[config.mk]
export PLATFORM = asap7
export DESIGN_NAME = sb_config_loader
export DESIGN_NICKNAME = d
export VERILOG_FILES = /design/src/rtl/sb_config_loader.sv
export SDC_FILE = /design/constraint.sdc
export NUM_CORES = 1
export LEC_CHECK = 0
export BUFFER_PORTS_ARGS = -buffer_cell BUFx2_ASAP7_75t_R
export CAP_MARGIN = 20
export CORE_ASPECT_RATIO = 0.8
export CORE_UTILIZATION = 40
export CORNER = BC
export CTS_CLUSTER_DIAMETER = 25
export DETAILED_ROUTE_END_ITERATION = 12
export PLACE_DENSITY_LB_ADDON = 0.25
export REMOVE_ABC_BUFFERS = 1
export SYNTH_ARGS = -nofsm -noshare
export SYNTH_HDL_FRONTEND = slang
export SYNTH_SLANG_ARGS = --single-unit
export TNS_END_PERCENT = 10
[constraint.sdc]
# times in ps, capacitances in fF
create_clock -name clk -period 285 [get_ports clk]
set_clock_uncertainty 5 [all_clocks]
set_input_delay 28.5 -clock clk [delete_from_list [all_inputs] [get_ports clk]]
set_output_delay 28.5 -clock clk [all_outputs]
set_load 5 [all_outputs]
[src/rtl/sb_config_loader.sv]
// Serial configuration loader for the fabric switch boxes: locks onto a sync byte, then
// assembles even-parity-checked CFG_W-bit words and commits one word per switch box.
module sb_config_loader #(
    parameter int         NUM_SB = 4,
    parameter int         CFG_W  = 30,
    parameter logic [7:0] SYNC   = 8'hA5
) (
    input  logic                    clk,
    input  logic                    reset,
    input  logic                    cfg_start,
    input  logic                    cfg_valid,
    input  logic                    cfg_bit,
    output logic                    cfg_ready,
    output logic [NUM_SB*CFG_W-1:0] roofconn_flat,
    output logic [NUM_SB-1:0]       sb_load,
    output logic                    cfg_done,
    output logic                    cfg_err
);
    localparam int BOX_W = (NUM_SB > 1) ? $clog2(NUM_SB) : 1;
    localparam int CNT_W = 5;
    localparam logic [CNT_W-1:0] CNT_LAST = CNT_W'(CFG_W - 1);
    localparam logic [BOX_W-1:0] BOX_LAST = BOX_W'(NUM_SB - 1);

    typedef enum logic [2:0] {
        S_IDLE   = 3'd0,
        S_SYNC   = 3'd1,
        S_DATA   = 3'd2,
        S_PARITY = 3'd3,
        S_DONE   = 3'd4,
        S_ERR    = 3'd5
    } state_t;

    function automatic logic even_parity_ok(input logic acc, input logic par_bit);
        return (acc ^ par_bit) == 1'b0;
    endfunction

    state_t             state_r, state_s;
    // Only the last seven bits are stored; the eighth bit of the window is the incoming one.
    logic [6:0]         win_r, win_s;
    logic [CNT_W-1:0]   cnt_r, cnt_s;
    logic [BOX_W-1:0]   box_r, box_s;
    logic               par_r, par_s;
    logic [CFG_W-1:0]   shreg_r, shreg_s;
    logic               commit_r, commit_s;
    logic [BOX_W-1:0]   commit_box_r, commit_box_s;
    logic               take_s;

    assign take_s = cfg_valid & cfg_ready & ~cfg_start;

    // Next-state and datapath decode; cfg_start has priority over any presented bit.
    always_comb begin
        state_s      = state_r;
        win_s        = win_r;
        cnt_s        = cnt_r;
        box_s        = box_r;
        par_s        = par_r;
        shreg_s      = shreg_r;
        commit_s     = 1'b0;
        commit_box_s = commit_box_r;
        if (cfg_start) begin
            state_s = S_SYNC;
            win_s   = 7'd0;
            cnt_s   = '0;
            box_s   = '0;
            par_s   = 1'b0;
        end else if (take_s) begin
            case (state_r)
                S_SYNC: begin
                    win_s = {win_r[5:0], cfg_bit};
                    if ({win_r, cfg_bit} == SYNC) begin
                        state_s = S_DATA;
                        cnt_s   = '0;
                        box_s   = '0;
                        par_s   = 1'b0;
                    end else begin
                        state_s = S_SYNC;
                    end
                end
                S_DATA: begin
                    shreg_s = {shreg_r[CFG_W-2:0], cfg_bit};
                    par_s   = par_r ^ cfg_bit;
                    if (cnt_r == CNT_LAST) begin
                        state_s = S_PARITY;
                        cnt_s   = '0;
                    end else begin
                        cnt_s = cnt_r + 5'd1;
                    end
                end
                S_PARITY: begin
                    par_s = 1'b0;
                    if (even_parity_ok(par_r, cfg_bit)) begin
                        commit_s     = 1'b1;
                        commit_box_s = box_r;
                        if (box_r == BOX_LAST) begin
                            state_s = S_DONE;
                        end else begin
                            box_s   = box_r + 1'b1;
                            state_s = S_DATA;
                        end
                    end else begin
                        state_s = S_ERR;
                    end
                end
                default: state_s = state_r;
            endcase
        end else begin
            state_s = state_r;
        end
    end

    // FSM and datapath registers.
    always_ff @(posedge clk) begin
        if (reset) begin
            state_r      <= S_IDLE;
            win_r        <= 7'd0;
            cnt_r        <= '0;
            box_r        <= '0;
            par_r        <= 1'b0;
            shreg_r      <= '0;
            commit_r     <= 1'b0;
            commit_box_r <= '0;
        end else begin
            state_r      <= state_s;
            win_r        <= win_s;
            cnt_r        <= cnt_s;
            box_r        <= box_s;
            par_r        <= par_s;
            shreg_r      <= shreg_s;
            commit_r     <= commit_s;
            commit_box_r <= commit_box_s;
        end
    end

    // Registered outputs: state decode plus the delayed commit of an accepted word.
    always_ff @(posedge clk) begin
        if (reset) begin
            roofconn_flat <= '0;
            sb_load       <= '0;
            cfg_ready     <= 1'b0;
            cfg_done      <= 1'b0;
            cfg_err       <= 1'b0;
        end else begin
            cfg_ready <= (state_r == S_SYNC) || (state_r == S_DATA) || (state_r == S_PARITY);
            cfg_done  <= (state_r == S_DONE);
            cfg_err   <= (state_r == S_ERR);
            for (int k = 0; k < NUM_SB; k++) begin
                // shreg_r still holds the committed word here even if the next box starts shifting.
                if (commit_r && (commit_box_r == BOX_W'(k))) begin
                    roofconn_flat[k*CFG_W +: CFG_W] <= shreg_r;
                    sb_load[k]                      <= 1'b1;
                end else begin
                    sb_load[k] <= 1'b0;
                end
            end
        end
    end
endmodule

# After elaboration in Yosys (flattened, before gate mapping)

Cells that the tools add are included.

Add/sub/neg operators: 2
$mul: 0
Divide/modulo/power cells: 0
Magnitude comparators: 0
Eq/ne operators: 16
Shift-type cells: 0
Mux-type cells: 21
Bitwise gates (word level): 7
Reduce and logical (&&, ||, !) cells: 22

Operator list:

| cell                                                             | number |
|---|---|
| 3-bit AND reduction                                              | 5 |
| 5-bit two-way mux                                                | 2 |
| 5-bit case mux with 2 select lines                               | 1 |
| 3-bit two-way mux                                                | 3 |
| 3-bit case mux with 3 select lines                               | 1 |
| 8-bit == test (second input constant)                            | 1 |
| 1-bit two-way mux                                                | 8 |
| 2-bit two-way mux                                                | 4 |
| 2-bit inequality test (second input constant)                    | 4 |
| 2-bit == test (second input constant)                            | 3 |
| 3-bit by 2-bit == test with 1-bit output (second input constant) | 2 |
| 3-bit == test (second input constant)                            | 2 |
| 2-bit nonzero test                                               | 3 |
| 5-bit by 1-bit adder with 5-bit output (second input constant)   | 1 |
| 5-bit == test (second input constant)                            | 1 |
| 5-bit AND reduction                                              | 1 |
| 1-bit logical AND                                                | 4 |
| 1-bit inverter                                                   | 4 |
| 2-bit case mux with 2 select lines                               | 1 |
| 4-bit AND reduction                                              | 1 |
| 4-bit nonzero test                                               | 1 |
| 4-bit OR reduction                                               | 1 |
| 3-bit by 1-bit == test with 1-bit output (second input constant) | 1 |
| 3-bit inequality test (second input constant)                    | 1 |
| other kinds (10)                                                 | 12 |

Bits in registers: 178
Latch bits: 0
RAM bits: 0
Memory bits (read-only): 0
Bits of input ports: 5
Memories: 0

# Depth between registers and ports, before layout

Gate-level depths: netlist of the first run.

Word-level depth: 6
Gate-level depth with buffers: 7
Mapped depth without buffers: 6

# Worst setup path after synthesis of the first run

OpenSTA, ideal clock, no wires.

Kind: register to register
From: reg state_r[1]
To: reg shreg_r[0]
Setup time: 15.2 ps
Data arrival time: 165.8 ps
Required time: 264.8 ps
Setup slack: 99.0 ps
Cell stages (with the launch flop): 7
Path buffers: 1
Period minus slack after synthesis: 186.0 ps
Path through: DFFHQNx1 -> INVx2 -> AND3x1 -> NAND2x1 -> BUFx2 -> NAND2x1 -> OA211x2

Word-level cells in the longest chain between the ends: 2

RTL lines:

| element                                  | line | RTL |
|---|---|---|
| from (decl)                              | 37   | `state_t state_r, state_s;` |
| from (signal assigned)                   | 123  | `state_r <= state_s;` |
| 3-bit by 2-bit == test with 1-bit output | 67   | `case (state_r)` |
| 3-bit AND reduction (no line)            | -    |  |
| to (signal assigned)                     | 128  | `shreg_r <= shreg_s;` |
| to (decl)                                | 43   | `logic [CFG_W-1:0] shreg_r, shreg_s;` |

No other way between the ends.
A chain may end at the register's enable or synchronous reset.

# Final worst setup path of the first run

From: reg state_r[1]
To: reg cnt_r[4]

Word-level cells in the longest chain between the ends: 3

RTL lines:

| element                                                                                                     | line | RTL |
|---|---|---|
| 3-bit by 1-bit == test with 1-bit output / 3-bit by 2-bit == test with 1-bit output (equally long branches) | 67   |  |
| 2-bit inequality test (no line) / 2-bit nonzero test (equally long branches)                                | -    |  |
| 3-bit AND reduction (no line)                                                                               | -    |  |
| to (signal assigned)                                                                                        | 125  | `cnt_r <= cnt_s;` |
| to (decl)                                                                                                   | 40   | `logic [CNT_W-1:0] cnt_r, cnt_s;` |

Parallel ways exist; a longest one is shown, timed or not.

==> summary.md, run 1 <==
The run finished with clean final reports. The slowest stage of the critical path belongs to the cell DFFHQNx1_ASAP7_75t_R. Dividing total power by cell area gives a power density of 15760 nW/µm². The detail route stage leaves a number of antenna-violating nets equal to 0. Summed over all cells, the static leakage comes to 88.37 nW. The cell sitting at the root of the clock tree is a BUFx4_ASAP7_75t_R.

The part of the power in combinational logic is 0.014, and the horizontal extent of the die is 20.10 µm. The sequential share of power is 0.495, and the biggest fanout along the worst timing path is 12. The library cell occupying the most area in the post-synthesis netlist was DFFHQNx1_ASAP7_75t_R. The count of boundary I/O pins is 132. The core box area was 258.1 µm²; the number of nets in the layout was 910. Entering global routing, the biggest net connects 68 pins. Data on the critical path arrives at its endpoint at 266 ps. The die covers 331.3 µm².

The endpoint identified for the worst register-to-register timing path is cnt_r[4]. Final setup TNS: 0 ps. The number of hold violations in the final report is 0, and the number of port buffers is 131. Setup violations remaining at the end of the flow were counted as 0.

The fraction of final layout cells with drive strength greater than 1 was 0.4085. In this run the worst hold path is classified as input pin to flop. After layout, the worst setup slack is 65.39 ps. Detailed routing inserted a total of 6746 vias. The clock network fraction of total power came out at 0.491. The run gives 0.4063 as the initial core utilization. Relative to the synthesized area, the layout overhead comes to 15.24%. The run gives 0.001493 W as the internal power summed over all cells. The worst slack at placement was 63.95 ps.

Endpoint type of the worst setup path: a flop. Measured in cells, the most critical reg-to-reg path has a length of 6. The critical path start-end classification is flop to flop. The clock passes through at most 2 buffers. The run gives 104.9 µm² as the area of the mapped netlist. The number of vias per cell after detailed routing is 6.588. The signal on the critical path passes through INVx2 > AND3x1 > NAND2x1 > BUFx3 > OR4x1 > OAI21x1. The clock net in this run drives a total of 178 sinks. Setup repair after global routing left no endpoint under its margin.

The floorplan has 53 rows. The portion of the post-synthesis area used by sequential elements was 0.4950. For this block, the initial DRC count from the detailed router was 205. In this run the cell area measured after placement is 113.8 µm².

STA classifies the critical path startpoint as a flop. The pre-antenna-repair detailed-routing pass consisted of 4 iterations. The minimum clock period after layout was 219.6 ps; the data required time of the critical path was 332 ps. The net load switching power is 0.0004120 W, and the average detailed-routed wire length per instance is 1.900 µm.

The global router's overall resource usage was 0.07271; the number of max-slew violations in the final report was 0. The tools report the global-route wire length before repair as 3093 µm. The average size of a mapped cell came out at 0.1298 µm². The switching fraction of total power works out to 0.2163. The commonest cells after synthesis are 178 x DFFHQNx1_ASAP7_75t_R, 167 x NAND2x1_ASAP7_75t_R, 161 x INVx1_ASAP7_75t_R, 161 x OA211x2_ASAP7_75t_R, 69 x BUFx2_ASAP7_75t_R.

The die is 16.48 µm tall. The tools report the highest ir drop seen on vdd as 4.865 mV. The most used flip-flop cell after synthesis is DFFHQNx1_ASAP7_75t_R. Synthesis produced 808 cells. The critical path starts at state_r[1].

Max-cap violations in this run came to 0. The reg2reg setup slack was 65 ps; the total placed cells including tap cells was 985. After clock tree synthesis, the clock-pin slew on the worst setup and hold paths is 14 ps.

The via count of the first global-routing pass was 6032; the stage delay of the slowest cell on the critical path was 51 ps. For the worst-skew pair, the clock arrives at the later sink with an insertion delay of 65 ps. Routability-driven placement finished with a final weighted congestion of 0.5137. TritonCTS built the clock tree. The share of Yosys cell area claimed by the top area cell type works out to 0.4950. The H-tree generated during clock tree synthesis spans 4 levels. Aggregate routed wire length: 1946 µm.

The final worst-path cycle share works out to 0.7705. Based on the critical path, the design can be clocked at up to 4554 MHz. The logs give 1 for the synthesis warning total and 1024 for the non-filler instance count after layout. The share of synthesized registers carrying an async set or reset came out at 0.

The most common cell in the synthesized netlist is DFFHQNx1_ASAP7_75t_R. Global routing finished with a remaining overflow of 0. For the count of antenna diodes in the layout, the log shows 0. After synthesis, the cell types taking the most area are DFFHQNx1_ASAP7_75t_R 49%, OA211x2_ASAP7_75t_R 18%, NAND2x1_ASAP7_75t_R 14%, INVx1_ASAP7_75t_R 6.7%, BUFx2_ASAP7_75t_R 4.8%. The HPWL after detailed placement is 1343 µm. After detailed routing, the number of remaining DRC violations is 0. Number of synthesized register bits: 178. At the pin with the least slew margin, the transition time is 92.97 ps.

The run gives 29 as the count of distinct cell types in the synthesized netlist. The normalized max-slew margin was 0.7095. Buffers inserted during clock tree synthesis total 17. The total non-filler cell area in the finished layout came out at 120.8 µm².

The tools report the destination of the critical timing path as cnt_r[4]. The startpoint identified for the worst register-to-register timing path is state_r[1].
-- layer usage --
metal / share of wire / wire, µm / global-route usage / vias to the layer above
M1: - / - / - / 2780
M2: 0.47 / 915 / 0.1838 / 3587
M3: 0.43 / 832 / 0.1253 / 299
M4: 0.071 / 139 / 0.02896 / 80
M5: 0.029 / 57 / 0.01990 / 0
M6: 0 / 0 / 0 / 0
M7: 0 / 0 / 0 / -
-- worst min path at each step --
| stage | cells after the start | to | slack [ps] | from |
|---|---|---|---|---|
| after floorplan | 1 | state_r[0] | 18 | reset |
| after CTS | 4 | state_r[2] | 4 | cfg_start |
| after global placement | 1 | cnt_r[4] | 32 | cnt_r[4] |
| after detailed placement | 1 | cnt_r[4] | 32 | cnt_r[4] |
| final | 4 | commit_r | 6 | cfg_valid |
| after global routing | 4 | state_r[2] | 3 | cfg_start |
-- cell families after synthesis --
family,share of synthesized area
AOI/OAI and AO/OA,0.2027
xor gates and xnor gates,0.001529
buffers and inverters,0.1212
DFF,0.4950
and+or+nand+nor,0.1795
-- metrics by stage --
stage / utilization / hold slack, ps / total power (W)
after global placement: 0.4409 / 32.32 / 0.0009999
after floorplan: - / 18.23 / 0.0009913
final: 0.4682 / 6.421 / 0.001905
after detailed placement: 0.4409 / 32.47 / 0.0009999
after CTS: 0.4682 / 3.525 / 0.001916
after global routing: 0.4682 / 3.231 / 0.001945
-- timing repair --
item | 4_1_cts | 5_1_grt
hold endpoints to repair | 10 | 0
setup buffers | 0 | 0
hold buffers | 7 | 0
gates resized for setup | 0 | 0
-- flip-flops by register name, summed over array words and instances (netlist names), 2 cells and up --
signal	flops
roofconn_flat	120
shreg_r	30
win_r	7
cnt_r	5
sb_load	4
state_r	3
box_r	2
commit_box_r	2
-- critical path: cells and delay by family (launching register included) --
family          cells  cell delay (ps)
flops               1               51
simple gates        3               90
buf+inv             2               49
compound gates      1                6
-- layout make-up --
type	count	area, µm²
clock buffer	23	5.176
clock inverter	9	1.356
fill	1251	137.3
inverter	164	7.232
multi-input combinational	393	40.30
sequential	178	51.90
tap	106	3.091
timing repair buffer	151	11.78
-- cell usage in the layout (no fill, tap or decap), types with 4 or more instances in the layout --
master / synthesis / layout
BUFx10_ASAP7_75t_R: 0 / 16
OA21x2_ASAP7_75t_R: 5 / 5
NAND2x1_ASAP7_75t_R: 167 / 167
BUFx6f_ASAP7_75t_R: 2 / 10
OR2x2_ASAP7_75t_R: 6 / 6
OR4x1_ASAP7_75t_R: 4 / 4
NOR2x1_ASAP7_75t_R: 4 / 4
AND2x2_ASAP7_75t_R: 8 / 8
INVx2_ASAP7_75t_R: 3 / 4
BUFx12_ASAP7_75t_R: 0 / 4
OAI21x1_ASAP7_75t_R: 4 / 4
DFFHQNx1_ASAP7_75t_R: 178 / 178
AND3x2_ASAP7_75t_R: 0 / 4
AND3x1_ASAP7_75t_R: 11 / 7
OA211x2_ASAP7_75t_R: 161 / 161
BUFx2_ASAP7_75t_R: 69 / 138
INVx1_ASAP7_75t_R: 161 / 160
-- power groups by stage --
| stage | Sequential [W] | Clock [W] | Combinational (W) |
|---|---|---|---|
| detailed placement | 0.000975 | 0 | 0.0000252 |
| floorplan | 0.000975 | 0 | 0.0000168 |
| global placement | 0.000975 | 0 | 0.0000253 |
| global route | 0.000942 | 0.000974 | 0.0000290 |
| CTS | 0.000943 | 0.000945 | 0.0000275 |
| finish | 0.000943 | 0.000935 | 0.0000272 |
Note: power is estimated with default switching activity, not from simulation.
==> run 2, diff against run 1 <==
--- a/config.mk
+++ b/config.mk
@@ -5,6 +5,7 @@
 export SDC_FILE = /design/constraint.sdc
 export NUM_CORES = 1
 export LEC_CHECK = 0
+export ABC_AREA = 1
 export BUFFER_PORTS_ARGS = -buffer_cell BUFx2_ASAP7_75t_R
 export CAP_MARGIN = 20
 export CORE_ASPECT_RATIO = 0.8
==> constraint.sdc (replaced) <==
# times in ps, capacitances in fF
create_clock -name clk -period 180 [get_ports clk]
set_clock_uncertainty 5 [all_clocks]
set_input_delay 18 -clock clk [delete_from_list [all_inputs] [get_ports clk]]
set_output_delay 18 -clock clk [all_outputs]
set_load 5 [all_outputs]
==> run 2 against run 1 <==
Non-clock buffer count rose by 28. Sequential power grew 58%. Wire length is 10% higher. First-iteration DRC count decreased by 7.8%. Cell area rose by 6.4%. Area after synthesis grew 2.8%. Utilization grew 1.3 points. Maximum frequency is 25% higher. Global-route usage up 0.40 points.
==> summary.md, run 2 <==
The transition at the pin with the smallest max-transition slack works out to 94.14 ps. The nature of the critical path startpoint is a flop. The run gives 0.4040 as the initial core utilization.

Among all stages on the critical path, the largest delay is contributed by DFFHQNx1_ASAP7_75t_R. The count of antenna diodes in the layout is 0. Share of synthesized registers carrying an async set or reset: 0. The initialized floorplan defines 54 standard-cell rows.

In this run, CTS created clock tree buffers numbering 17. The fmax came out at 5670 MHz. The tightest min-delay check is of the input pin to flop type. Walking the worst path, the cells encountered are INVx3 > NOR2x2 > NAND2x2 > NOR2x2 > INVx4 > OA21x2 > OA21x2.

The logs give 132 for the count of boundary I/O pins and 7322 for the vias after detailed routing. The flip-flop count of the largest register, all copies and words added was 120; the number of synthesized register bits was 178. The total non-filler cell area in the finished layout was 128.6 µm²; the number of DRC markers after the initial detailed-route iteration was 189. For the via count of the first global-routing pass, the log shows 6642. The synthesis warning total came out at 1.

The tools report the endpoint type of the worst setup path as a flop. The root buffer cell chosen for the clock tree is BUFx4_ASAP7_75t_R. The global router's overall resource usage is 0.07670. At the worst endpoint, the arrival time is 225 ps. The remaining global-route overflow was 0; the number of nets in the layout was 993. The clock latency at the later pin of the worst-skew pair is 64 ps. The mapped netlist covers 107.8 µm².

The final worst-path cycle share is 0.9799, and the data required time of the critical path is 229 ps. The clock transition at the register clock pins on the worst setup and hold paths after CTS is 15 ps, and the relative area change from synthesis to final layout is 19.23%. The number of port buffers works out to 131. The ratio of total power to cell area was 24400 nW/µm². The tools report the maximum number of pins on one net before global-route repair as 82.

The commonest cells after synthesis are 179 x INVx1_ASAP7_75t_R, 178 x DFFHQNx1_ASAP7_75t_R, 126 x OA21x2_ASAP7_75t_R, 118 x NAND2x1_ASAP7_75t_R, 90 x OA211x2_ASAP7_75t_R. Static leakage: 92.01 nW. The share of Yosys cell area claimed by the top area cell type works out to 0.4814. Setup repair after global routing could not meet its margin everywhere. The run gives 0 as the remaining routing DRC violations. The run finished with clean final reports.

The floorplan step defined a die boundary enclosing 339.6 µm². The tools report the clock net sink count as 178. DFFHQNx1_ASAP7_75t_R takes more of the synthesized area than any other cell. By area the synthesized netlist is led by DFFHQNx1_ASAP7_75t_R 48%, OA21x2_ASAP7_75t_R 12%, OA211x2_ASAP7_75t_R 9.7%, NAND2x1_ASAP7_75t_R 9.6%, INVx1_ASAP7_75t_R 7.3%.

In this run the post-CTS setup repair buffer count came out at 0. The biggest fanout along the worst timing path is 15, and the horizontal extent of the die is 20.36 µm. The fraction of final layout cells with drive strength greater than 1 is 0.4550, and the core box area is 266.9 µm².

The first global-routing pass estimated 3351 µm of wire. The average size of a mapped cell was 0.1285 µm²; the aggregate routed wire length was 2150 µm. The final HPWL from detailed placement is 1416 µm, and the number of vias per cell after detailed routing is 6.608. For this run, the slowest stage of the critical path takes 44 ps. The run gives 2 as the buffer levels on the longest clock path. The layout has 1394 filler cells.

The average detailed-routed wire length per instance works out to 1.940 µm. The congestion estimate from routability-driven global placement came to 0.5360. The overall die height was 16.68 µm.

The portion of the post-synthesis area used by sequential elements is 0.4814. The minimum clock period after layout was 176.4 ps. Adding up every negative setup slack in the final design gives 0 ps. Across the run, the number of max-cap violations was 0. The run gives 0 as the number of failing setup endpoints in the final timing report.

Most used flip-flop cell after synthesis: DFFHQNx1_ASAP7_75t_R. Before antenna repair, the detailed router went through 4 iterations. Total number of H-tree levels: 4. Most frequent cell after synthesis: INVx1_ASAP7_75t_R.

In the final layout, the registers with the most flip-flops are roofconn_flat x120, shreg_r x30, win_r x7. The most frequent standard cell in the layout excluding fill and tap cells was INVx1_ASAP7_75t_R. The tools report the normalized max-slew margin as 0.7058. TritonCTS built the clock tree. After technology mapping, the gate count stands at 839. The tools report the number of max-slew violations in the final report as 0. Ranked by flip-flop count, first place goes to roofconn_flat. The highest ir drop seen on vdd is 8.629 mV, and the antenna violation net count after detailed routing is 0. Number of hold violations in the final report: 0.

The setup path with the least slack is of type flop to flop. The placed cell area came out at 120.8 µm². Leaving out fill and tap cells, the most frequent cells in the layout are 177 x INVx1_ASAP7_75t_R, 176 x DFFHQNx1_ASAP7_75t_R, 144 x BUFx2_ASAP7_75t_R. The count of distinct cell types in the synthesized netlist came out at 26.
==> run 2: changes by cell type in the layout (fill, tap and decap cells not counted), sizes merged, moves of 4 or more <==
cell / before / now
AO21: 4 / 8
INV: 171 / 188
BUF: 174 / 205
OA21: 5 / 126
AND3: 11 / 4
OR2: 6 / 1
OR4: 4 / 0
NAND2: 167 / 121
OAI21: 4 / 8
NOR2: 4 / 33
AND2: 8 / 3
AOI21: 3 / 20
OA211: 161 / 90
==> run 2: logic make-up after synthesis <==
logic type	share of synthesized area
AOI/OAI and AO/OA	0.2550
buffers and inverters	0.1113
DFF	0.4814
and+or+nand+nor	0.1419
xor gates and xnor gates	0.01041
==> run 2: routing by layer <==
metal | wire, µm | share of wire | vias up | track usage
M7 | 0 | 0 | - | 0
M6 | 0 | 0 | 0 | 0
M5 | 60 | 0.028 | 0 | 0.02155
M4 | 160 | 0.074 | 76 | 0.02574
M3 | 938 | 0.44 | 351 | 0.1356
M2 | 991 | 0.46 | 3947 | 0.1954
M1 | - | - | 2948 | -
==> run 2: cell type report <==
| cell class | count | area [µm²] | share of cell area |
|---|---|---|---|
| Sequential cell | 178 | 51.93 | 0.4040 |
| Multi-Input combinational cell | 428 | 44.10 | 0.3431 |
| Timing Repair Buffer | 179 | 14.39 | 0.1119 |
| Inverter | 183 | 8.179 | 0.06363 |
| Clock buffer | 26 | 6.007 | 0.04673 |
| Tap cell | 108 | 3.149 | 0.02450 |
| Clock inverter | 5 | 0.6998 | 0.005444 |
| Timing Repair inverter | 1 | 0.08748 | 0.0006805 |
==> run 2: final timing paths <==
path / from / endpoint / slack, ps / cells after the start
max: state_r[2] / shreg_r[25] / 4 / 7
min: reset / state_r[0] / 3 / 5
max reg2reg: state_r[2] / shreg_r[25] / 4 / 7
min reg2reg: win_r[5] / win_r[5] / 34 / 1
==> run 2: per-stage QoR <==
step / setup slack, ps / cells / hold WS [ps] / power, W / util
detailed placement: -8.480 / 1064 / 31.82 / 0.001619 / 0.4524
CTS: 0.4479 / 1107 / 1.594 / 0.003153 / 0.4809
global route: -3.213 / 1108 / 0.8859 / 0.003197 / 0.4816
floorplan: -151.3 / 789 / 7.734 / 0.001609 / -
finish: 3.621 / 1108 / 3.228 / 0.003137 / 0.4816
global placement: -5.620 / 1064 / 31.33 / 0.001619 / 0.4524
==> run 2: report_power, final <==
part / switching [W] / internal, W
clock: 0.000591 / 0.000971
sequential: 0.00000238 / 0.00149
combinational: 0.0000455 / 0.0000354
total: 0.000639 / 0.00250
==> run 2: critical path, delay by kind of cell, from the launching register on <==
family	cells	cell delay [ps]
flops	1	44
buf+inv	2	33
simple gates	3	45
compound gates	2	36
==> run 2: repair_timing <==
action / in CTS / in global routing
endpoints found under the setup margin: 26 / 36
endpoints found under the hold margin: 13 / 0
gates cloned: 0 / 1
hold buffers: 12 / 0
resized for setup: 2 / 4
pin swaps: 0 / 1
==> run 3, diff against run 2 <==
--- a/config.mk
+++ b/config.mk
@@ -9,6 +9,7 @@
 export BUFFER_PORTS_ARGS = -buffer_cell BUFx2_ASAP7_75t_R
 export CAP_MARGIN = 20
 export CORE_ASPECT_RATIO = 0.8
+export CORE_MARGIN = 2
 export CORE_UTILIZATION = 40
 export CORNER = BC
 export CTS_CLUSTER_DIAMETER = 25
==> run 3 against run 2 <==
Combinational power up 3.8%. Count of clock-buffer cells in the layout shrank 1. Hold slack got worse by 0.11 ps. Final cell count is 0.27% higher. First-iteration DRC count down 24%. Global-route usage fell by 1.1 points. Maximum frequency grew 0.11%. Worst setup slack gained 0.20 ps. Utilization grew 1.3 points. Critical path type unchanged.
==> summary.md, run 3 (synthesis results as in run 2) <==
The flow ran to the end, and the final reports show no timing, DRC or antenna violations. The run gives 121.1 µm² as the placed cell area. The floorplan step set the die width to 22.36 µm.

The clock network fraction of total power was 0.498; the fmax was 5676 MHz. The relative area change from synthesis to final layout came out at 19.84%. The library cell used most frequently in the layout, excluding fill and tap cells, is INVx1_ASAP7_75t_R. Setup slack closes at 3.818 ps. The logs give 2 for the buffer levels on the longest clock path and 1621 µm for the final HPWL from detailed placement.

The finished cells cover 129.2 µm². During placement, the flow inserted port buffers numbering 131. The routed length on M2 was 1012 µm. In this run the power spent charging and discharging nets is 0.0006656 W. STA classifies the critical path endpoint as a flop.

The tools report the data required time of the critical path as 228 ps. The register with the most flip-flops in the final layout is roofconn_flat. The final layout contains 997 nets.

After detailed routing, the total wire length is 2286 µm. The logs give 0.06529 for the global router's overall resource usage and 178 for the clock net sink count. The final worst-path cycle share is 0.9788. The worst register-to-register path begins at state_r[2].

The logs give 0 for the number of hold violations in the final report and 65 ps for the clock latency at the later pin of the worst-skew pair. Row generation in the floorplan step produced 53 rows. The average detailed-routed wire length per instance was 2.058 µm.

Power spread over the standard cell area amounts to 24320 nW/µm². The run gives 6436 as the via count of the first global-routing pass. The remaining routing DRC violations was 0. Counting instances, the worst hold path has a depth of 6. The tools report the clock tree root buffer cell as BUFx4_ASAP7_75t_R.

The repair_antennas step left the layout with diodes totalling 0. For the initial core utilization, the log shows 0.4128. For the global-route wire length before repair, the log shows 3522 µm.

The clock transition at the register clock pins on the worst setup and hold paths after CTS came out at 13 ps. For the vias after detailed routing, the log shows 7298. Leaving out fill and tap cells, the most frequent cells in the layout are 178 x INVx1_ASAP7_75t_R, 177 x DFFHQNx1_ASAP7_75t_R, 144 x BUFx2_ASAP7_75t_R. For this run, the slowest stage of the critical path takes 43 ps. Setup repair after global routing could not meet its margin everywhere.

Detailed routing placed a total of 1011 µm of wire on M3. In the detailed route, the total length drawn on M4 is 192 µm. Cell internal power was estimated by the tool at 0.002477 W. The signal on the critical path passes through INVx3 > NOR2x2 > NAND2x2 > NOR2x2 > INVx4 > OA21x2 > OA21x2.

TritonCTS built the clock tree. The antenna violation net count after detailed routing was 0; the highest ir drop seen on vdd was 9.800 mV. Counting the buffers created by CTS gives 17. The worst-case reg-to-reg path depth was 7; the switching fraction of total power was 0.2118.

The transition at the pin with the smallest max-transition slack came out at 66.42 ps. The overall die height works out to 18.68 µm. Destination of the critical timing path: shreg_r[27]. The flip-flop count of the largest register, all copies and words added is 120. The static leakage is 92.66 nW, and the minimum clock period after layout is 176.2 ps. For the part of the power in combinational logic, the log shows 0.027.

The final standard cell utilization of the core was 0.4947. The overall die area came out at 417.7 µm². The detailed router finished its first iteration with 143 violations. The slowest stage of the critical path is the DFFHQNx1_ASAP7_75t_R cell.

Endpoint of the worst register-to-register path: shreg_r[27]. The worst setup path is launched from a flop. In the final layout, the registers with the most flip-flops are roofconn_flat x120, shreg_r x30, win_r x7. Critical path start-end classification: flop to flop.

Worst hold path class: input pin to flop. During I/O placement, the number of pins put on the boundary was 132. For the worst slack at placement, the log shows -4.825 ps. The startpoint of the worst setup timing path was state_r[2]. Setup violations remaining at the end of the flow were counted as 0.

Core box area: 261.2 µm². Summed over all layers, the global routing overflow is 0. The number of vias per cell after detailed routing works out to 6.569.

The normalized max-slew margin was 0.7924. Entering global routing, the biggest net connects 33 pins. Max-cap violations in this run came to 0. The biggest fanout along the worst timing path was 15; the number of max-slew violations in the final report was 0. Data on the critical path arrives at its endpoint at 224 ps. The final weighted congestion in routability-driven placement was 0.5480. The total number of H-tree levels was 4; the reg2reg setup slack was 4 ps. The fraction of final layout cells with drive strength greater than 1 was 0.4567. Post-CTS timing repair inserted 0 buffers for setup. For the detailed-routing iteration count for the pre-antenna-repair pass, the log shows 4.

The tools report the sequential share of power as 0.475.
## run 3: power by group through the flow
stage	Clock, W	Combinational [W]	Sequential, W
global placement	0	0.0000793	0.00154
detailed placement	0	0.0000795	0.00154
CTS	0.00158	0.0000845	0.00149
floorplan	0	0.0000647	0.00154
global route	0.00163	0.0000882	0.00149
finish	0.00156	0.0000841	0.00149
## run 3: area by class of cell
| class | instances | area, µm² |
|---|---|---|
| clock buffer | 25 | 5.774 |
| timing repair inverter | 1 | 0.08748 |
| clock inverter | 7 | 1.210 |
| fill | 1362 | 132.0 |
| tap | 106 | 3.091 |
| inverter | 183 | 8.165 |
| timing repair buffer | 183 | 14.80 |
| sequential | 178 | 51.92 |
| multi-input combinational | 428 | 44.16 |
## run 3: critical path: cells and delay by family (launching register included)
family / cells / cell delay [ps]
AO/OA/AOI/OAI: 2 / 36
buffers and inverters: 2 / 32
flip-flops: 1 / 43
AND/OR/NAND/NOR: 3 / 45
## run 3: how the worst min path moves through the flow
stage            endpoint  slack, ps  startpoint
2_1_floorplan  state_r[0]          8       reset
3_3_place_gp   state_r[0]         31       reset
3_5_place_dp   state_r[0]         32       reset
4_1_cts        state_r[0]        0.3   cfg_start
5_1_grt        state_r[0]        0.1   cfg_start
6_report       state_r[0]          3   cfg_start
## run 3: stage by stage
stage          instances  hold WS (ps)  total power [W]  setup TNS [ps]
5_1_grt             1111        0.1216         0.003206          -8.249
3_5_place_dp        1066         31.62         0.001623          -14.21
4_1_cts             1110        0.2977         0.003158               0
6_report            1111         3.122         0.003142               0
2_1_floorplan        789         7.734         0.001609          -22885
3_3_place_gp        1066         31.46         0.001623          -10.42
## run 3: what timing repair did
action | CTS | global route
endpoints found under the hold margin | 14 | 0
hold buffers | 12 | 0
resized for setup | 1 | 4
endpoints found under the setup margin | 4 | 35
cloned | 0 | 1
pin swaps | 0 | 0
## run 3: metal layers
metal | vias up | GRT usage | part of all wire
M2 | 3920 | 0.1559 | 0.44
M5 | 0 | 0.01424 | 0.030
M3 | 336 | 0.1212 | 0.44
M4 | 85 | 0.02741 | 0.084
M1 | 2957 | - | -
M6 | 0 | 0 | 0
M7 | - | 0 | 0
